==> config.mk <==
export PLATFORM = ihp-sg13g2
export DESIGN_NAME = hyperbus_cfg_init
export DESIGN_NICKNAME = d
export VERILOG_FILES = /design/src/rtl/hyperbus_cfg_init.sv
export SDC_FILE = /design/constraint.sdc
export NUM_CORES = 1
export LEC_CHECK = 0
export BUFFER_PORTS_ARGS = -buffer_cell sg13g2_buf_2
export CORE_ASPECT_RATIO = 1.5
export CORE_UTILIZATION = 29
export CTS_CLUSTER_SIZE = 7
export DETAILED_ROUTE_END_ITERATION = 7
export PLACE_DENSITY = 0.79
export RECOVER_POWER = 25
export SETUP_SLACK_MARGIN = 0.02
export SKIP_CTS_REPAIR_TIMING = 1
export SYNTH_ARGS = -nofsm -noshare
export SYNTH_HDL_FRONTEND = slang
export SYNTH_SLANG_ARGS = --single-unit
==> constraint.sdc <==
create_clock -name clk_i -period 1.1 [get_ports clk_i]
set_clock_uncertainty 0.2 [all_clocks]
set_input_delay 0.22 -clock clk_i [delete_from_list [all_inputs] [get_ports clk_i]]
set_output_delay 0.22 -clock clk_i [all_outputs]
set_load 0.01 [all_outputs]
==> src/rtl/hyperbus_cfg_init.sv <==
// hyperbus_cfg_init: replays a register-write table into the HyperBus controller after reset or on start_i,
// with optional masked readback verify and retries, then hands the register port to the system bus.
package hyperbus_cfg_init_pkg;
    typedef struct packed {
        logic [31:0] addr;
        logic        write;
        logic [31:0] wdata;
        logic [3:0]  wstrb;
        logic        valid;
    } reg_req_t;
    typedef struct packed {
        logic [31:0] rdata;
        logic        error;
        logic        ready;
    } reg_rsp_t;
endpackage

module hyperbus_cfg_init #(
    parameter int unsigned RegAddrWidth = 32,
    parameter int unsigned RegDataWidth = 32,
    parameter type reg_req_t = hyperbus_cfg_init_pkg::reg_req_t,
    parameter type reg_rsp_t = hyperbus_cfg_init_pkg::reg_rsp_t,
    parameter int unsigned NumEntries = 1,
    parameter logic [NumEntries-1:0][RegAddrWidth-1:0] InitAddr = '0,
    parameter logic [NumEntries-1:0][RegDataWidth-1:0] InitData = '0,
    parameter logic [NumEntries-1:0][RegDataWidth-1:0] VerifyMask = '0,
    parameter int unsigned MaxRetries = 2,
    localparam int unsigned IdxW = NumEntries > 1 ? $clog2(NumEntries) : 1
) (
    input  logic            clk_i,
    input  logic            rst_ni,
    input  logic            start_i,
    input  reg_req_t        sys_reg_req_i,
    output reg_rsp_t        sys_reg_rsp_o,
    output reg_req_t        hyp_reg_req_o,
    input  reg_rsp_t        hyp_reg_rsp_i,
    output logic            busy_o,
    output logic            done_o,
    output logic            error_o,
    output logic [IdxW-1:0] err_idx_o
);
    localparam int unsigned RW = MaxRetries > 0 ? $clog2(MaxRetries + 1) : 1;

    typedef enum logic [2:0] {RESET, WRITE, READ, PASS, ERROR} state_e;

    state_e                  state_q;
    logic [IdxW-1:0]         idx_q, err_idx_q;
    logic [RW-1:0]           retry_q;
    logic                    pend_q, done_q, error_q, busy_q;
    logic [RegAddrWidth-1:0] e_addr;
    logic [RegDataWidth-1:0] e_data, e_mask;
    logic                    thru, hs, last, match, take, wr;

    assign thru  = state_q == PASS || state_q == ERROR;
    assign wr    = state_q == WRITE;
    assign hs    = hyp_reg_rsp_i.ready;
    assign last  = idx_q == IdxW'(NumEntries - 1);
    assign match = ((hyp_reg_rsp_i.rdata ^ e_data) & e_mask) == '0;
    // Takeover waits for the bus to be idle or for the forwarded access to finish.
    assign take  = thru && (pend_q || start_i) && (!sys_reg_req_i.valid || hs);

    assign busy_o    = busy_q;
    assign done_o    = done_q;
    assign error_o   = error_q;
    assign err_idx_o = err_idx_q;

    always_comb begin
        e_addr = '0;
        e_data = '0;
        e_mask = '0;
        for (int i = 0; i < NumEntries; i++) begin
            if (idx_q == IdxW'(i)) begin
                e_addr = InitAddr[i];
                e_data = InitData[i];
                e_mask = VerifyMask[i];
            end
        end
        hyp_reg_req_o = '0;
        sys_reg_rsp_o = '0;
        if (thru) begin
            hyp_reg_req_o = sys_reg_req_i;
            sys_reg_rsp_o = hyp_reg_rsp_i;
        end else if (wr || state_q == READ) begin
            hyp_reg_req_o.valid = 1'b1;
            hyp_reg_req_o.write = wr;
            hyp_reg_req_o.addr  = e_addr;
            hyp_reg_req_o.wdata = wr ? e_data : '0;
            hyp_reg_req_o.wstrb = wr ? '1 : '0;
        end
    end

    always_ff @(posedge clk_i) begin
        if (!rst_ni) begin
            state_q   <= RESET;
            idx_q     <= '0;
            retry_q   <= '0;
            pend_q    <= 1'b0;
            done_q    <= 1'b0;
            error_q   <= 1'b0;
            err_idx_q <= '0;
            busy_q    <= 1'b0;
        end else begin
            case (state_q)
                RESET: begin
                    state_q <= WRITE;
                    busy_q  <= 1'b1;
                end
                WRITE: if (hs) begin
                    if (hyp_reg_rsp_i.error) begin
                        state_q   <= ERROR;
                        err_idx_q <= idx_q;
                        error_q   <= 1'b1;
                        done_q    <= 1'b1;
                        busy_q    <= 1'b0;
                    end else if (e_mask != '0) begin
                        state_q <= READ;
                    end else if (last) begin
                        state_q <= PASS;
                        retry_q <= '0;
                        done_q  <= 1'b1;
                        busy_q  <= 1'b0;
                    end else begin
                        idx_q   <= idx_q + IdxW'(1);
                        retry_q <= '0;
                    end
                end
                READ: if (hs) begin
                    if (!hyp_reg_rsp_i.error && match) begin
                        retry_q <= '0;
                        state_q <= last ? PASS : WRITE;
                        idx_q   <= last ? idx_q : idx_q + IdxW'(1);
                        done_q  <= last;
                        busy_q  <= !last;
                    end else if (!hyp_reg_rsp_i.error && retry_q < RW'(MaxRetries)) begin
                        retry_q <= retry_q + RW'(1);
                        state_q <= WRITE;
                    end else begin
                        state_q   <= ERROR;
                        err_idx_q <= idx_q;
                        error_q   <= 1'b1;
                        done_q    <= 1'b1;
                        busy_q    <= 1'b0;
                    end
                end
                default: begin
                    if (take) begin
                        state_q   <= WRITE;
                        idx_q     <= '0;
                        retry_q   <= '0;
                        pend_q    <= 1'b0;
                        done_q    <= 1'b0;
                        error_q   <= 1'b0;
                        err_idx_q <= '0;
                        busy_q    <= 1'b1;
                    end else if (start_i) begin
                        pend_q <= 1'b1;
                    end
                end
            endcase
        end
    end
endmodule
==> ihp-sg13g2_excerpts/config.mk <==
# From ihp-sg13g2/config.mk (excerpt)
# The design's config.mk overrides what is set with ?=.
export DONT_USE_CELLS += \
sg13g2_lgcp_1 \
sg13g2_sighold \
sg13g2_slgcp_1 \
sg13g2_dfrbp_2
export MIN_ROUTING_LAYER    ?= Metal2
export MAX_ROUTING_LAYER    ?= Metal5
==> ihp-sg13g2_excerpts/tech.lef <==
# From ihp-sg13g2/lef/sg13g2_tech.lef (excerpt)
LAYER Metal2
  TYPE ROUTING ;
  DIRECTION VERTICAL ;
  PITCH 0.48 ;
  WIDTH 0.20 ;
END Metal2
LAYER Metal3
  TYPE ROUTING ;
  DIRECTION HORIZONTAL ;
  PITCH 0.42 ;
  WIDTH 0.20 ;
END Metal3
LAYER Metal4
  TYPE ROUTING ;
  DIRECTION VERTICAL ;
  PITCH 0.48 ;
  WIDTH 0.20 ;
END Metal4
LAYER Metal5
  TYPE ROUTING ;
  DIRECTION HORIZONTAL ;
  PITCH 0.42 ;
  WIDTH 0.20 ;
END Metal5
# From ihp-sg13g2/lef/sg13g2_stdcell.lef (excerpt)
SITE CoreSite
  CLASS CORE ;
  SIZE 0.48 BY 3.78 ;
END CoreSite
==> ihp-sg13g2_excerpts/setRC.tcl <==
# From ihp-sg13g2/setRC.tcl (excerpt)
# kohm/um and pF/um, for estimates until the routed wires are extracted.
set_layer_rc -layer Metal2 -resistance 2.53519E-03 -capacitance 1.69121E-04
set_layer_rc -layer Metal3 -resistance 1.54329E-03 -capacitance 1.82832E-04
set_layer_rc -layer Metal4 -resistance 6.31424E-04 -capacitance 1.66454E-04
set_layer_rc -layer Metal5 -resistance 6.84051E-04 -capacitance 8.57431E-05
set_wire_rc -signal -resistance 2.07259E-03 -capacitance 1.73072E-04
set_wire_rc -clock -resistance 2.48603E-03 -capacitance 1.44812E-04
==> ihp-sg13g2_excerpts/cells.lib <==
/* An excerpt, not the whole library; the values are those that the flow read. Cells: for some kinds
   of gate, the type with the most total area after synthesis (run 1). It also covers part of the
   worst setup path after synthesis (run 1). Some of that path's arcs have their delay table, in
   full. Further tables are examples, with their first few index points only. Everything else is
   left out. */
/* ihp-sg13g2/lib/sg13g2_stdcell_typ_1p20V_25C.lib */
library (sg13g2_stdcell_typ_1p20V_25C) {
  delay_model : table_lookup;
  capacitive_load_unit (1,pf);
  leakage_power_unit : "1pW";
  time_unit : "1ns";
  voltage_unit : "1V";
  nom_temperature : 25;
  nom_voltage : 1.2;
  operating_conditions (sg13g2_stdcell_typ_1p20V_25C) {
    process : 1;
    temperature : 25;
    voltage : 1.2;
  }
  power_lut_template (POWER_7x7ds1) {
    variable_1 : input_transition_time;
    variable_2 : total_output_net_capacitance;
  }
  lu_table_template (TIMING_DELAY_7x7ds1) {
    variable_1 : input_net_transition;
    variable_2 : total_output_net_capacitance;
  }
  power_lut_template (passive_POWER_7x1ds1) {
    variable_1 : input_transition_time;
  }
  cell (sg13g2_buf_4) {
    area : 14.5152;
    pin (X) {
      direction : "output";
      function : "A";
      timing () {
        related_pin : "A";
        timing_sense : positive_unate;
        timing_type : combinational;
        cell_fall (TIMING_DELAY_7x7ds1) {
          index_1 ("0.0186, 0.0966, 0.174, 0.3294, 0.6408, 1.263, 2.5074");
          index_2 ("0.001, 0.0936, 0.156, 0.2592, 0.432, 0.72, 1.2");
          values ( \
            "0.0624446, 0.126646, 0.162059, 0.219971, 0.3164, 0.47678, 0.744084", \
            "0.0998451, 0.165055, 0.200625, 0.258456, 0.354944, 0.515315, 0.782426", \
            "0.124525, 0.191821, 0.227359, 0.285247, 0.381483, 0.541902, 0.809068", \
            "0.159644, 0.231784, 0.267445, 0.325087, 0.421314, 0.581694, 0.848629", \
            "0.206049, 0.287523, 0.324136, 0.381138, 0.476863, 0.636349, 0.903047", \
            "0.260422, 0.356317, 0.393672, 0.451581, 0.546171, 0.704788, 0.970741", \
            "0.316414, 0.433542, 0.476436, 0.536923, 0.632485, 0.792146, 1.05667" \
          );
        }
      }
    }
    pin (A) {
      direction : "input";
      capacitance : 0.00370215;
    }
  }
  cell (sg13g2_buf_8) {
    area : 23.5872;
    cell_leakage_power : 692.69;
    pin (X) {
      direction : "output";
      function : "A";
    }
    pin (A) {
      direction : "input";
      capacitance : 0.00856578;
    }
  }
  cell (sg13g2_dfrbpq_1) {
    area : 48.9888;
    cell_leakage_power : 510.516;
    pin (Q) {
      direction : "output";
      function : "IQ";
    }
    pin (CLK) {
      direction : "input";
      capacitance : 0.00276968;
      internal_power () {
        rise_power (passive_POWER_7x1ds1) {
          index_1 ("0.0186, 0.0966");
          values ( \
            "0.0110468, 0.0106605" \
          );
        }
      }
    }
    pin (D) {
      direction : "input";
      capacitance : 0.00141962;
    }
    pin (RESET_B) {
      direction : "input";
      capacitance : 0.00508666;
    }
    ff (IQ,IQN) {
      clear : "RESET_B'";
      clocked_on : "CLK";
      next_state : "D";
    }
  }
  cell (sg13g2_nor2_2) {
    area : 10.8864;
    pin (Y) {
      direction : "output";
      function : "!(A+B)";
      timing () {
        related_pin : "B";
        timing_sense : negative_unate;
        timing_type : combinational;
        cell_rise (TIMING_DELAY_7x7ds1) {
          index_1 ("0.0186, 0.0966, 0.174, 0.3294, 0.6408, 1.263, 2.5074");
          index_2 ("0.001, 0.0234, 0.039, 0.0648, 0.108, 0.18, 0.3");
          values ( \
            "0.0310609, 0.0993172, 0.144975, 0.219761, 0.344584, 0.552478, 0.899323", \
            "0.0515849, 0.133242, 0.179925, 0.255235, 0.380412, 0.588677, 0.935714", \
            "0.062146, 0.161613, 0.212425, 0.289809, 0.415365, 0.623506, 0.970105", \
            "0.0767924, 0.204997, 0.266687, 0.354271, 0.486423, 0.696637, 1.04305", \
            "0.0960221, 0.26652, 0.346924, 0.456857, 0.612191, 0.839146, 1.19266", \
            "0.121341, 0.34647, 0.454533, 0.599503, 0.797765, 1.07213, 1.46405", \
            "0.153764, 0.45101, 0.594452, 0.790402, 1.05603, 1.41106, 1.90204" \
          );
        }
      }
    }
    pin (A) {
      direction : "input";
      capacitance : 0.00580332;
    }
    pin (B) {
      direction : "input";
      capacitance : 0.00560432;
    }
  }
  cell (sg13g2_nor2b_1) {
    area : 9.072;
    cell_leakage_power : 130.258;
    pin (Y) {
      direction : "output";
      function : "!(A+!B_N)";
      internal_power () {
        related_pin : "B_N";
        rise_power (POWER_7x7ds1) {
          index_1 ("0.0186, 0.0966");
          index_2 ("0.001, 0.0234");
          values ( \
            "0.00436584, 0.0045332", \
            "0.00426615, 0.00448037" \
          );
        }
      }
    }
    pin (A) {
      direction : "input";
      capacitance : 0.00292348;
    }
    pin (B_N) {
      direction : "input";
      capacitance : 0.00226593;
    }
  }
  cell (sg13g2_o21ai_1) {
    area : 9.072;
    cell_leakage_power : 126.64;
    pin (Y) {
      direction : "output";
      function : "!((A1+A2)*B1)";
    }
    pin (A1) {
      direction : "input";
      capacitance : 0.00337155;
    }
    pin (A2) {
      direction : "input";
      capacitance : 0.0033406;
    }
    pin (B1) {
      direction : "input";
      capacitance : 0.00320963;
    }
  }
}
* After elaboration in Yosys (flattened, before gate mapping)
Cells that the tools add are included.
** Word-level totals
- Memories kept :: 0
- Output and inout port bits :: 108
- Bits in writable memories :: 0
- Bits in read-only memories :: 0
- Bits in registers :: 11
- Bits in latches :: 0
** Cells by class
- Divide/modulo/power cells :: 0
- Eq/ne operators :: 15
- Add/subtract/negate cells :: 2
- $lt $le $gt $ge :: 1
- $mul :: 0
- Bitwise gates (word level) :: 3
- Shifts and indexed selects :: 0
- Multiplexer cells :: 53
- Reductions and logical operators :: 22
** Operator list (number)
- 70-bit 2-to-1 mux :: 1
- 38-bit 2-to-1 mux :: 1
- 34-bit 2-to-1 mux :: 1
- 1-bit 2-to-1 mux :: 28
- 3-bit 2-to-1 mux :: 7
- 2-bit 2-to-1 mux :: 7
- 2-bit inequality test (second input constant) :: 7
- 1-bit case mux with 3 select lines :: 4
- 6-bit AND reduction :: 2
- 3-bit case mux with 3 select lines :: 1
- 4-bit AND reduction :: 2
- 7-bit AND reduction :: 1
- 3-bit by 2-bit equality test with 1-bit output (second input constant) :: 2
- 3-bit inequality test (second input constant) :: 2
- 2-bit case mux with 3 select lines :: 1
- 5-bit AND reduction :: 1
- 1-bit logical OR :: 4
- 4-bit 2-to-1 mux :: 1
- 4-bit nonzero test :: 1
- 3-bit by 1-bit equality test with 1-bit output (second input constant) :: 1
- 3-bit equality test (second input constant) :: 1
- 1-bit logical AND :: 3
- 3-bit logical NOT :: 1
- 3-bit by 2-bit inequality test with 1-bit output (second input constant) :: 1
- other kinds (12) :: 15

* Logic depth before layout (Yosys ltp)
Gate-level depths: netlist (run 1).
- Depth in word-level cells :: 6
- Depth in mapped cells :: 7
- Depth with buffers taken out :: 4

* Worst setup path before layout (run 1)
Ideal clock, no wire load.
- Path kind :: register to output
- Start point :: register state_q[1]
- End point :: output sys_reg_rsp_o[0] (netlist bit)
- Arrival time :: 0.769 ns
- Cell stages (with the launch flop) :: 8
- Path slack :: -0.089 ns
- Required time :: 0.680 ns
- Path through :: dfrbpq_1 -> buf_8 -> nor2_2 -> a22oi_1 -> buf_4 -> buf_8 -> buf_8 -> nor2_2
** RTL lines
- start: declaration :: line 46 : state_e state_q;
- start signal: assignment :: line 130 : state_q <= last ? PASS : WRITE;
- end: declaration :: line 34 : output reg_rsp_t sys_reg_rsp_o,

* Use of the excerpt's cells after synthesis (run 1)
** Cells by type
- nor2b_1 :: number 80, area of all instances 725.8 sq um
- dfrbpq_1 :: number 7, area of all instances 342.9 sq um
- buf_8 :: number 5, area of all instances 117.9 sq um
- o21ai_1 :: number 12, area of all instances 108.9 sq um
- nor2_2 :: number 2, area of all instances 21.8 sq um
- buf_4 :: number 1, area of all instances 14.5 sq um
- other types (20) :: number 88, area of all instances 823.6 sq um
- total :: number 195, area of all instances 2155.4 sq um

* Slew, load and delay along the worst setup path after synthesis (run 1)
Ideal clock, no wire load.
** Start of the path
- Path kind :: register to output
- Launch clock arrival :: 0.0000 ns
** Arcs
- dfrbpq_1 :: arc CLK->Q, edge in and out rise->fall, input transition 0.0000 ns, load 0.0084 pF, cell delay 0.1635 ns
- buf_8 :: arc A->X, edge in and out fall->fall, input transition 0.0358 ns, load 0.0320 pF, cell delay 0.0822 ns
- nor2_2 :: arc A->Y, edge in and out fall->rise, input transition 0.0280 ns, load 0.0186 pF, cell delay 0.0953 ns
- a22oi_1 :: arc A2->Y, edge in and out rise->fall, input transition 0.0943 ns, load 0.0036 pF, cell delay 0.0893 ns
- buf_4 :: arc A->X, edge in and out fall->fall, input transition 0.0551 ns, load 0.0297 pF, cell delay 0.1000 ns
- buf_8 :: arc A->X, edge in and out fall->fall, input transition 0.0383 ns, load 0.0396 pF, cell delay 0.0861 ns
- buf_8 :: arc A->X, edge in and out fall->fall, input transition 0.0309 ns, load 0.0551 pF, cell delay 0.0880 ns
- nor2_2 :: arc B->Y, edge in and out fall->rise, input transition 0.0363 ns, load 0.0100 pF, cell delay 0.0644 ns
** End of the path
- Arrival time :: 0.7687 ns
- Required time :: 0.6800 ns
- Path slack :: -0.0887 ns

==> results of run 1 <==
[cell usage in the layout (no fill, tap or decap), types with 2 or more instances in the layout]
cell type,count
buf_16,2
dfrbpq_2,3
nand2b_1,4
nor2b_2,50
nor3_1,2
o21ai_1,12
a21oi_1,8
buf_4,7
buf_1,20
a22oi_1,3
buf_2,218
buf_8,11
nor2_2,2
dfrbpq_1,4
tiehi,7
nor2_1,12
nand2_1,11
nor2b_1,49
inv_1,7
[final timing paths]
kind,startpoint,slack [ps],endpoint
max,state_q[0]$_SDFFE_PN0P_,-310,hyp_reg_req_o[33]
min,rst_ni,70,pend_q$_SDFFE_PN0P_
max reg2reg,state_q[0]$_SDFFE_PN0P_,-130,state_q[1]$_SDFFE_PN0P_
min reg2reg,done_o$_SDFFE_PN0P_,90,done_o$_SDFFE_PN0P_
[per-layer routing]
metal / part of all wire (%) / GRT usage (%)
Metal2: 57 / 27.8
Metal3: 39 / 14.9
Metal4: 3.5 / 0.355
Metal5: 0.41 / 0.178
[cell type report]
class                           instances  area, sq um
Fill cell                             409         2460
Clock buffer                            3         43.5
Inverter                                6         32.7
Multi-Input combinational cell        164         1670
Sequential cell                         7          348
Timing Repair Buffer                  255         2530
Clock inverter                          1         5.44
Tie cell                                8         58.1
[critical path, cell delays in order (launching register included)]
cell	delay (ps)
dfrbpq_2	190
nor2b_1	100
a22oi_1	80
buf_2	110
buf_4	90
buf_8	90
nor2b_1	70
buf_2	100
[sequential cells by signal, indices dropped and copies added (netlist names)]
signal   flops
busy_o       1
done_o       1
error_o      1
pend_q       1
state_q      3
[kinds of logic after synthesis]
| family | count (synthesis) | share of synthesized area [%] |
|---|---|---|
| other | 2 | 0.673 |
| xor gates and xnor gates | 1 | 0.673 |
| buffers and inverters | 22 | 11.7 |
| and+or+nand+nor | 138 | 59.9 |
| DFF | 7 | 15.9 |
| AOI/OAI and AO/OA | 25 | 11.2 |
[stage by stage]
step,hold WS [ps],cells
3_5_place_dp,83.0,436
2_1_floorplan,86.9,201
4_1_cts,72.1,440
5_1_grt,81.2,444
6_report,71.7,444
3_3_place_gp,72.1,433
[power groups by stage]
stage / logic, mW / registers [mW] / clock network (mW)
2_1_floorplan: 0.441 / 0.389 / 0
3_3_place_gp: 0.816 / 0.389 / 0
3_5_place_dp: 0.840 / 0.390 / 0
4_1_cts: 0.842 / 0.387 / 0.165
5_1_grt: 0.977 / 0.392 / 0.179
6_report: 0.913 / 0.390 / 0.162
==> qor.txt, run 1 <==
H-tree depth = 1
Worst-skew pair later-pin latency = 160 ps
Gpl congestion = 0.630
Metal3 routed WL = 4610 um
Largest net degree at the start of global routing = 9
# diodes = 0
# rows = 27
Top FF cell, synth = dfrbpq_1
Max-fanout violation count = 0
Syn_area_per_cell = 11.1 sq um
Leading cell types by total area after synthesis = nor2b_1 (34%), dfrbpq_1 (16%), nor2b_2 (11%), buf_8 (5.5%), o21ai_1 (5.1%)
Sequential area share after synthesis = 15.9%
Clock transition at the registers of the reported paths = 30 ps
FF+latch count, synth = 7
Count of unique library cells instantiated by Yosys = 26
Share of post-route cells with drive strength above 1 = 66.7%
Setup slack at placement = -283 ps
Final TNS setup = -26370 ps
Setup ws final = -307 ps
VDD IR max = 3.57 mV
Total routed wirelength = 11900 um
Tap cells = 0
Final worst path period need = 1410 ps
Post-Syn Instances = 195
Unrepaired setup endpoints after global routing = true
Slew headroom = 93.4%
Fmax = 0.711 GHz
Top-count cell post-synth = nor2b_1
Critical Path RT = 680 ps
TritonCTS Buffers = 3
Synthesized area = 2160 sq um
Final Max Tran Viols = 0
Static leakage = 195 nW
First-pass GRT wire length = 16300 um
Routed wire length on Metal4 = 420 um
Nets = 552
Port bufs = 213
Die X = 105 um
Clk root buf = buf_4
Top-area cell type share of the netlist area = 33.7%
Critical path endpoint category = primary output
Tot GR Track Use = 10.4%
Bufs on Longest Clock Path = 2
Comb pwr share = 62.3%
Final hold violations = 0
Worst hold path class = in -> reg
Initial antenna violation count = 0
I/O pins = 215
Via/cell ratio = 4.81
Average wire per standard cell = 26.8 um
Sw Ratio = 31.2%
Initial DRC count = 93
Post-DP HPWL = 10900 um
Sequential Power Share = 26.6%
Startpoint Class = flop
Drt pass-1 iters = 4
Vias in the first global route = 2087
P per Cell Area = 312 nW/um^2
Status = finished with violations
Area delta synth->final = 118%
P_int = 1.01 mW
Total of max-cap violations = 0
Placed instance area = 4430 sq um
Antenna Violating Nets Remaining = 0
DRC = 0
CP arrival = 990 ps
Initial Util = 30.1%
Final period utilization = 128%
Worst r2r path cells = 5
Design Power = 1.47 mW
WS Path Type = reg -> out
Total grt overflow = 0
Die area = 14800 sq um
Number of setup violations in the final report = 109
Core region area = 7150 sq um
Clock share of power = 11.1%
Synth area leader = nor2b_1
Die height = 141 um
Worst Tran Pin Value = 166 ps
CTS tree = built
Failing checks = setup timing
Utilization after layout = 65.6%
CTS sink cnt = 7
NetSw = 0.456 mW
Worst-path maximum fanout = 8
Metal2 WL = 6810 um
Most frequent cells after synthesis = nor2b_1 (80), nor2b_2 (19), nand2_1 (12), nor2_1 (12), o21ai_1 (12)
DR vias = 2134
Hold Crit Depth = 3
Synth warnings = 1
Design Area, Final = 4690 sq um
No activity file was read; power rests on OpenSTA's default activity.
==> run 2, diff against run 1 <==
--- a/config.mk
+++ b/config.mk
@@ -7,6 +7,7 @@
 export LEC_CHECK = 0
 export BUFFER_PORTS_ARGS = -buffer_cell sg13g2_buf_2
 export CORE_ASPECT_RATIO = 1.5
+export CORE_MARGIN = 25
 export CORE_UTILIZATION = 29
 export CTS_CLUSTER_SIZE = 7
 export DETAILED_ROUTE_END_ITERATION = 7
==> qor.txt, run 2 (same netlist as run 1, synthesis figures left out) <==
Vias in the first global route = 2020
Unrepaired setup endpoints after global routing = true
Bufs on Longest Clock Path = 2
Design Area, Final = 4790 sq um
Final Max Tran Viols = 0
Drt pass-1 iters = 6
Port bufs = 213
VDD IR max = 2.45 mV
Setup slack at placement = -225 ps
Number of flip-flops in the largest register = 3
Sequential Power Share = 25.7%
First-pass GRT wire length = 17400 um
Final worst path period need = 1460 ps
Commonest non-fill, non-tap cell in the layout = buf_2
Placed instance area = 4310 sq um
CP max-delay cell = dfrbpq_2
Share of post-route cells with drive strength above 1 = 69.1%
Total routed wirelength = 13600 um
Clock transition at the registers of the reported paths = 30 ps
Sw Ratio = 31.8%
Clock share of power = 11.0%
Area delta synth->final = 122%
Hold Crit Depth = 3
Core region area = 7100 sq um
CTS sink cnt = 7
# diodes = 0
Comb pwr share = 63.3%
WS Path Type = reg -> out
Setup ws final = -359 ps
Critical path endpoint category = primary output
Via/cell ratio = 4.81
Static leakage = 190 nW
Fillers = 392
Slew headroom = 94.0%
Tap cells = 0
Die X = 120 um
Startpoint Class = flop
Final period utilization = 133%
Post-DP HPWL = 12100 um
Worst-skew pair later-pin latency = 160 ps
Worst hold path class = in -> reg
Total grt overflow = 0
TritonCTS Buffers = 3
Clk root buf = buf_4
Initial DRC count = 154
Most flops, register = state_q
P_int = 1.04 mW
Number of setup violations in the final report = 107
Failing checks = setup timing
# rows = 27
DRC = 0
DR vias = 2133
Total of max-cap violations = 0
Largest net degree at the start of global routing = 9
CP arrival = 1040 ps
Worst path cell trace = nor2b_2 > a22oi_1 > buf_4 > buf_8 > buf_1 > nor2b_1 > buf_2
Nets = 551
Worst Tran Pin Value = 150 ps
Tot GR Track Use = 9.20%
Most frequent cells in the layout = buf_2 (216), nor2b_2 (51), nor2b_1 (48), buf_1 (18), buf_8 (14)
H-tree depth = 1
Initial Util = 30.3%
Worst-path maximum fanout = 8
CP max stage delay = 190 ps
P per Cell Area = 318 nW/um^2
Max-fanout violation count = 0
Average wire per standard cell = 30.7 um
Gpl congestion = 0.674
I/O pins = 215
Fmax = 0.685 GHz
NetSw = 0.484 mW
Worst r2r path cells = 6
CTS tree = built
Final hold violations = 0
Die height = 156 um
Antenna Violating Nets Remaining = 0
Critical Path RT = 680 ps
Initial antenna violation count = 0
Die area = 18700 sq um
Utilization after layout = 67.4%
Status = finished with violations
run 2: layout make-up:
cell class / count / area [sq um] / area share, %
multi-input combinational: 164 / 1690 / 35.4
inverter: 6 / 36.3 / 0.758
sequential: 7 / 348 / 7.28
timing repair buffer: 254 / 2600 / 54.3
tie: 8 / 58.1 / 1.21
clock inverter: 1 / 5.44 / 0.114
clock buffer: 3 / 43.5 / 0.910
run 2: final timing paths:
| path | startpoint | end | slack, ps |
|---|---|---|---|
| max | state_q[0]$_SDFFE_PN0P_ | hyp_reg_req_o[61] | -360 |
| min | rst_ni | pend_q$_SDFFE_PN0P_ | 70 |
| max reg2reg | state_q[0]$_SDFFE_PN0P_ | state_q[1]$_SDFFE_PN0P_ | -100 |
| min reg2reg | done_o$_SDFFE_PN0P_ | done_o$_SDFFE_PN0P_ | 80 |
run 2: power groups by stage:
stage	clock, mW	sequential (mW)	combinational (mW)
after global routing	0.179	0.394	1.03
after global placement	0	0.389	0.797
after detailed placement	0	0.390	0.812
after CTS	0.169	0.386	0.816
final	0.167	0.391	0.965
after floorplan	0	0.389	0.441
run 2: metal layers:
metal | part of all wire (%) | track usage, % | wire (um)
Metal4 | 3.7 | 0.101 | 507
Metal5 | 0 | 0 | 0
Metal3 | 40 | 13.0 | 5380
Metal2 | 57 | 25.1 | 7710
run 2: worst max-delay path, delay by kind of cell (launching register included):
kind / cells / cell delay, ps
buf+inv: 4 / 430
compound gates: 1 / 130
flops: 1 / 190
simple gates: 2 / 120
run 2: through the flow:
step | std cells | power (mW) | setup TNS, ps | hold WS [ps]
3_5_place_dp | 430 | 1.20 | -14910 | 80.7
2_1_floorplan | 201 | 0.831 | -6850 | 86.9
5_1_grt | 443 | 1.60 | -35920 | 80.2
3_3_place_gp | 430 | 1.19 | -13890 | 86.2
4_1_cts | 434 | 1.37 | -34060 | 69.4
6_report | 443 | 1.52 | -31620 | 67.4
==> run 3, diff against run 2 <==
--- a/config.mk
+++ b/config.mk
@@ -11,7 +11,7 @@
 export CORE_UTILIZATION = 29
 export CTS_CLUSTER_SIZE = 7
 export DETAILED_ROUTE_END_ITERATION = 7
-export PLACE_DENSITY = 0.79
+export PLACE_DENSITY_LB_ADDON = 0.08
 export RECOVER_POWER = 25
 export SETUP_SLACK_MARGIN = 0.02
 export SKIP_CTS_REPAIR_TIMING = 1
==> qor.txt, run 3 (same netlist as run 1, synthesis figures left out) <==
Status = finished with violations
Failing checks = setup timing
Final worst path period need = 1460 ps
Critical Path Start = state_q[0]$_SDFFE_PN0P_
Metal3 routed WL = 5990 um
Worst r2r src = state_q[0]$_SDFFE_PN0P_
Hold Path Sink = pend_q$_SDFFE_PN0P_
First-pass GRT wire length = 17000 um
Worst Tran Pin Value = 187 ps
Register area = 348 sq um
Tot GR Track Use = 8.87%
Area of the multi-input gates = 1780 sq um
Hold_sp = rst_ni
Bufs on Longest Clock Path = 2
CP arrival = 1040 ps
WS Path Type = reg -> out
TritonCTS Buffers = 3
Die area = 18700 sq um
Metal2 WL = 7310 um
Number of setup violations in the final report = 108
Worst-skew pair later-pin latency = 160 ps
Flop2flop setup slack = -100 ps
Hold Crit Depth = 3
Clock transition at the registers of the reported paths = 40 ps
CTS tree = built
Total grt overflow = 0
Design Area, Final = 5210 sq um
Unrepaired setup endpoints after global routing = true
Clk root buf = buf_4
Via/cell ratio = 4.78
Core region area = 7100 sq um
Commonest non-fill, non-tap cell in the layout = buf_2
Post-DP HPWL = 11800 um
Port bufs = 213
Worst-path maximum fanout = 8
Average wire per standard cell = 30.0 um
Initial Util = 30.3%
Most frequent cells in the layout = buf_2 (216), nor2b_2 (73), nor2b_1 (26), buf_1 (20), buf_8 (16)
Final Max Tran Viols = 0
Fmax = 0.687 GHz
Die X = 120 um
Placed instance area = 4490 sq um
Slew headroom = 92.5%
GR peak layer = Metal2
Largest net degree at the start of global routing = 9
Worst R2R End = state_q[1]$_SDFFE_PN0P_
Vias in the first global route = 2035
Number of flip-flops in the largest register = 3
Fillers = 333
Die height = 156 um
H-tree depth = 1
Final hold violations = 0
Most flops, register = state_q
I/O pins = 215
CTS sink cnt = 7
Initial DRC count = 106
Final TNS setup = -31520 ps
GR Util Metal2 = 21.2%
Static leakage = 182 nW
Max-fanout violation count = 0
Routed wire length on Metal4 = 299 um
Nets = 561
Initial antenna violation count = 0
Worst hold path class = in -> reg
Final period utilization = 132%
Routing usage on Metal3 = 14.8%
# diodes = 0
Design Power = 1.67 mW
DR vias = 2166
Area delta synth->final = 141%
Tap cells = 0
P per Cell Area = 321 nW/um^2
Worst r2r path cells = 6
Share of post-route cells with drive strength above 1 = 74.2%
DRC = 0
Metal4 Use GR = 0.201%
Setup ws final = -355 ps
Critical path endpoint category = primary output
Total of max-cap violations = 0
Total routed wirelength = 13600 um
# rows = 27
Antenna Violating Nets Remaining = 0
Drt pass-1 iters = 4
Startpoint Class = flop
VDD IR max = 2.47 mV
Gpl congestion = 0.696
Critical Path RT = 680 ps
[run 3: cell count changes in the layout (fill, tap and decap cells not counted), moves of 2 or more]
cell	previous run	this run
buf_1	18	20
buf_16	3	9
buf_8	14	16
nor2b_1	48	26
nor2b_2	51	73
[run 3: per-layer routing]
metal,vias up,share of wire [%]
Metal4,0,2.2
Metal1,1123,-
Metal3,49,44
Metal2,994,54
Metal5,-,0
[run 3: worst max-delay path by stage]
stage / end / slack (ps) / depth (start not counted)
6_report: hyp_reg_req_o[56] / -360 / 7
5_1_grt: hyp_reg_req_o[42] / -400 / 7
4_1_cts: sys_reg_rsp_o[17] / -360 / 7
3_5_place_dp: sys_reg_rsp_o[13] / -170 / 7
3_3_place_gp: state_q[1]$_SDFFE_PN0P_ / -160 / 5
2_1_floorplan: sys_reg_rsp_o[0] / -90 / 7
[run 3: layout make-up]
type                       count  share of cell area, %
clock inverter                 1                  0.105
multi-input combinational    164                   34.2
clock buffer                   3                  0.837
timing repair buffer         264                   56.4
tie                            8                   1.12
sequential                     7                   6.69
inverter                       6                  0.662
[run 3: stage by stage]
step / util (%) / std cells / setup WS [ps] / hold slack, ps
floorplan: - / 201 / -86.1 / 86.9
global placement: 63.2 / 438 / -161 / 74.7
detailed placement: 63.2 / 438 / -171 / 76.7
CTS: 63.9 / 442 / -363 / 62.2
global route: 73.3 / 453 / -403 / 86.6
finish: 73.3 / 453 / -355 / 69.6
[run 3: critical path, stage by stage (launching register included)]
cell      delay [ps]
dfrbpq_2         190
nor2_2            90
a22oi_1          120
buf_8            130
buf_16            90
buf_16            80
nor2b_1           70
buf_2            100
[run 3: power by group]
part	internal (mW)	total [mW]	switching, mW
logic	0.670	1.11	0.440
registers	0.379	0.391	0.0117
clock network	0.102	0.171	0.0686
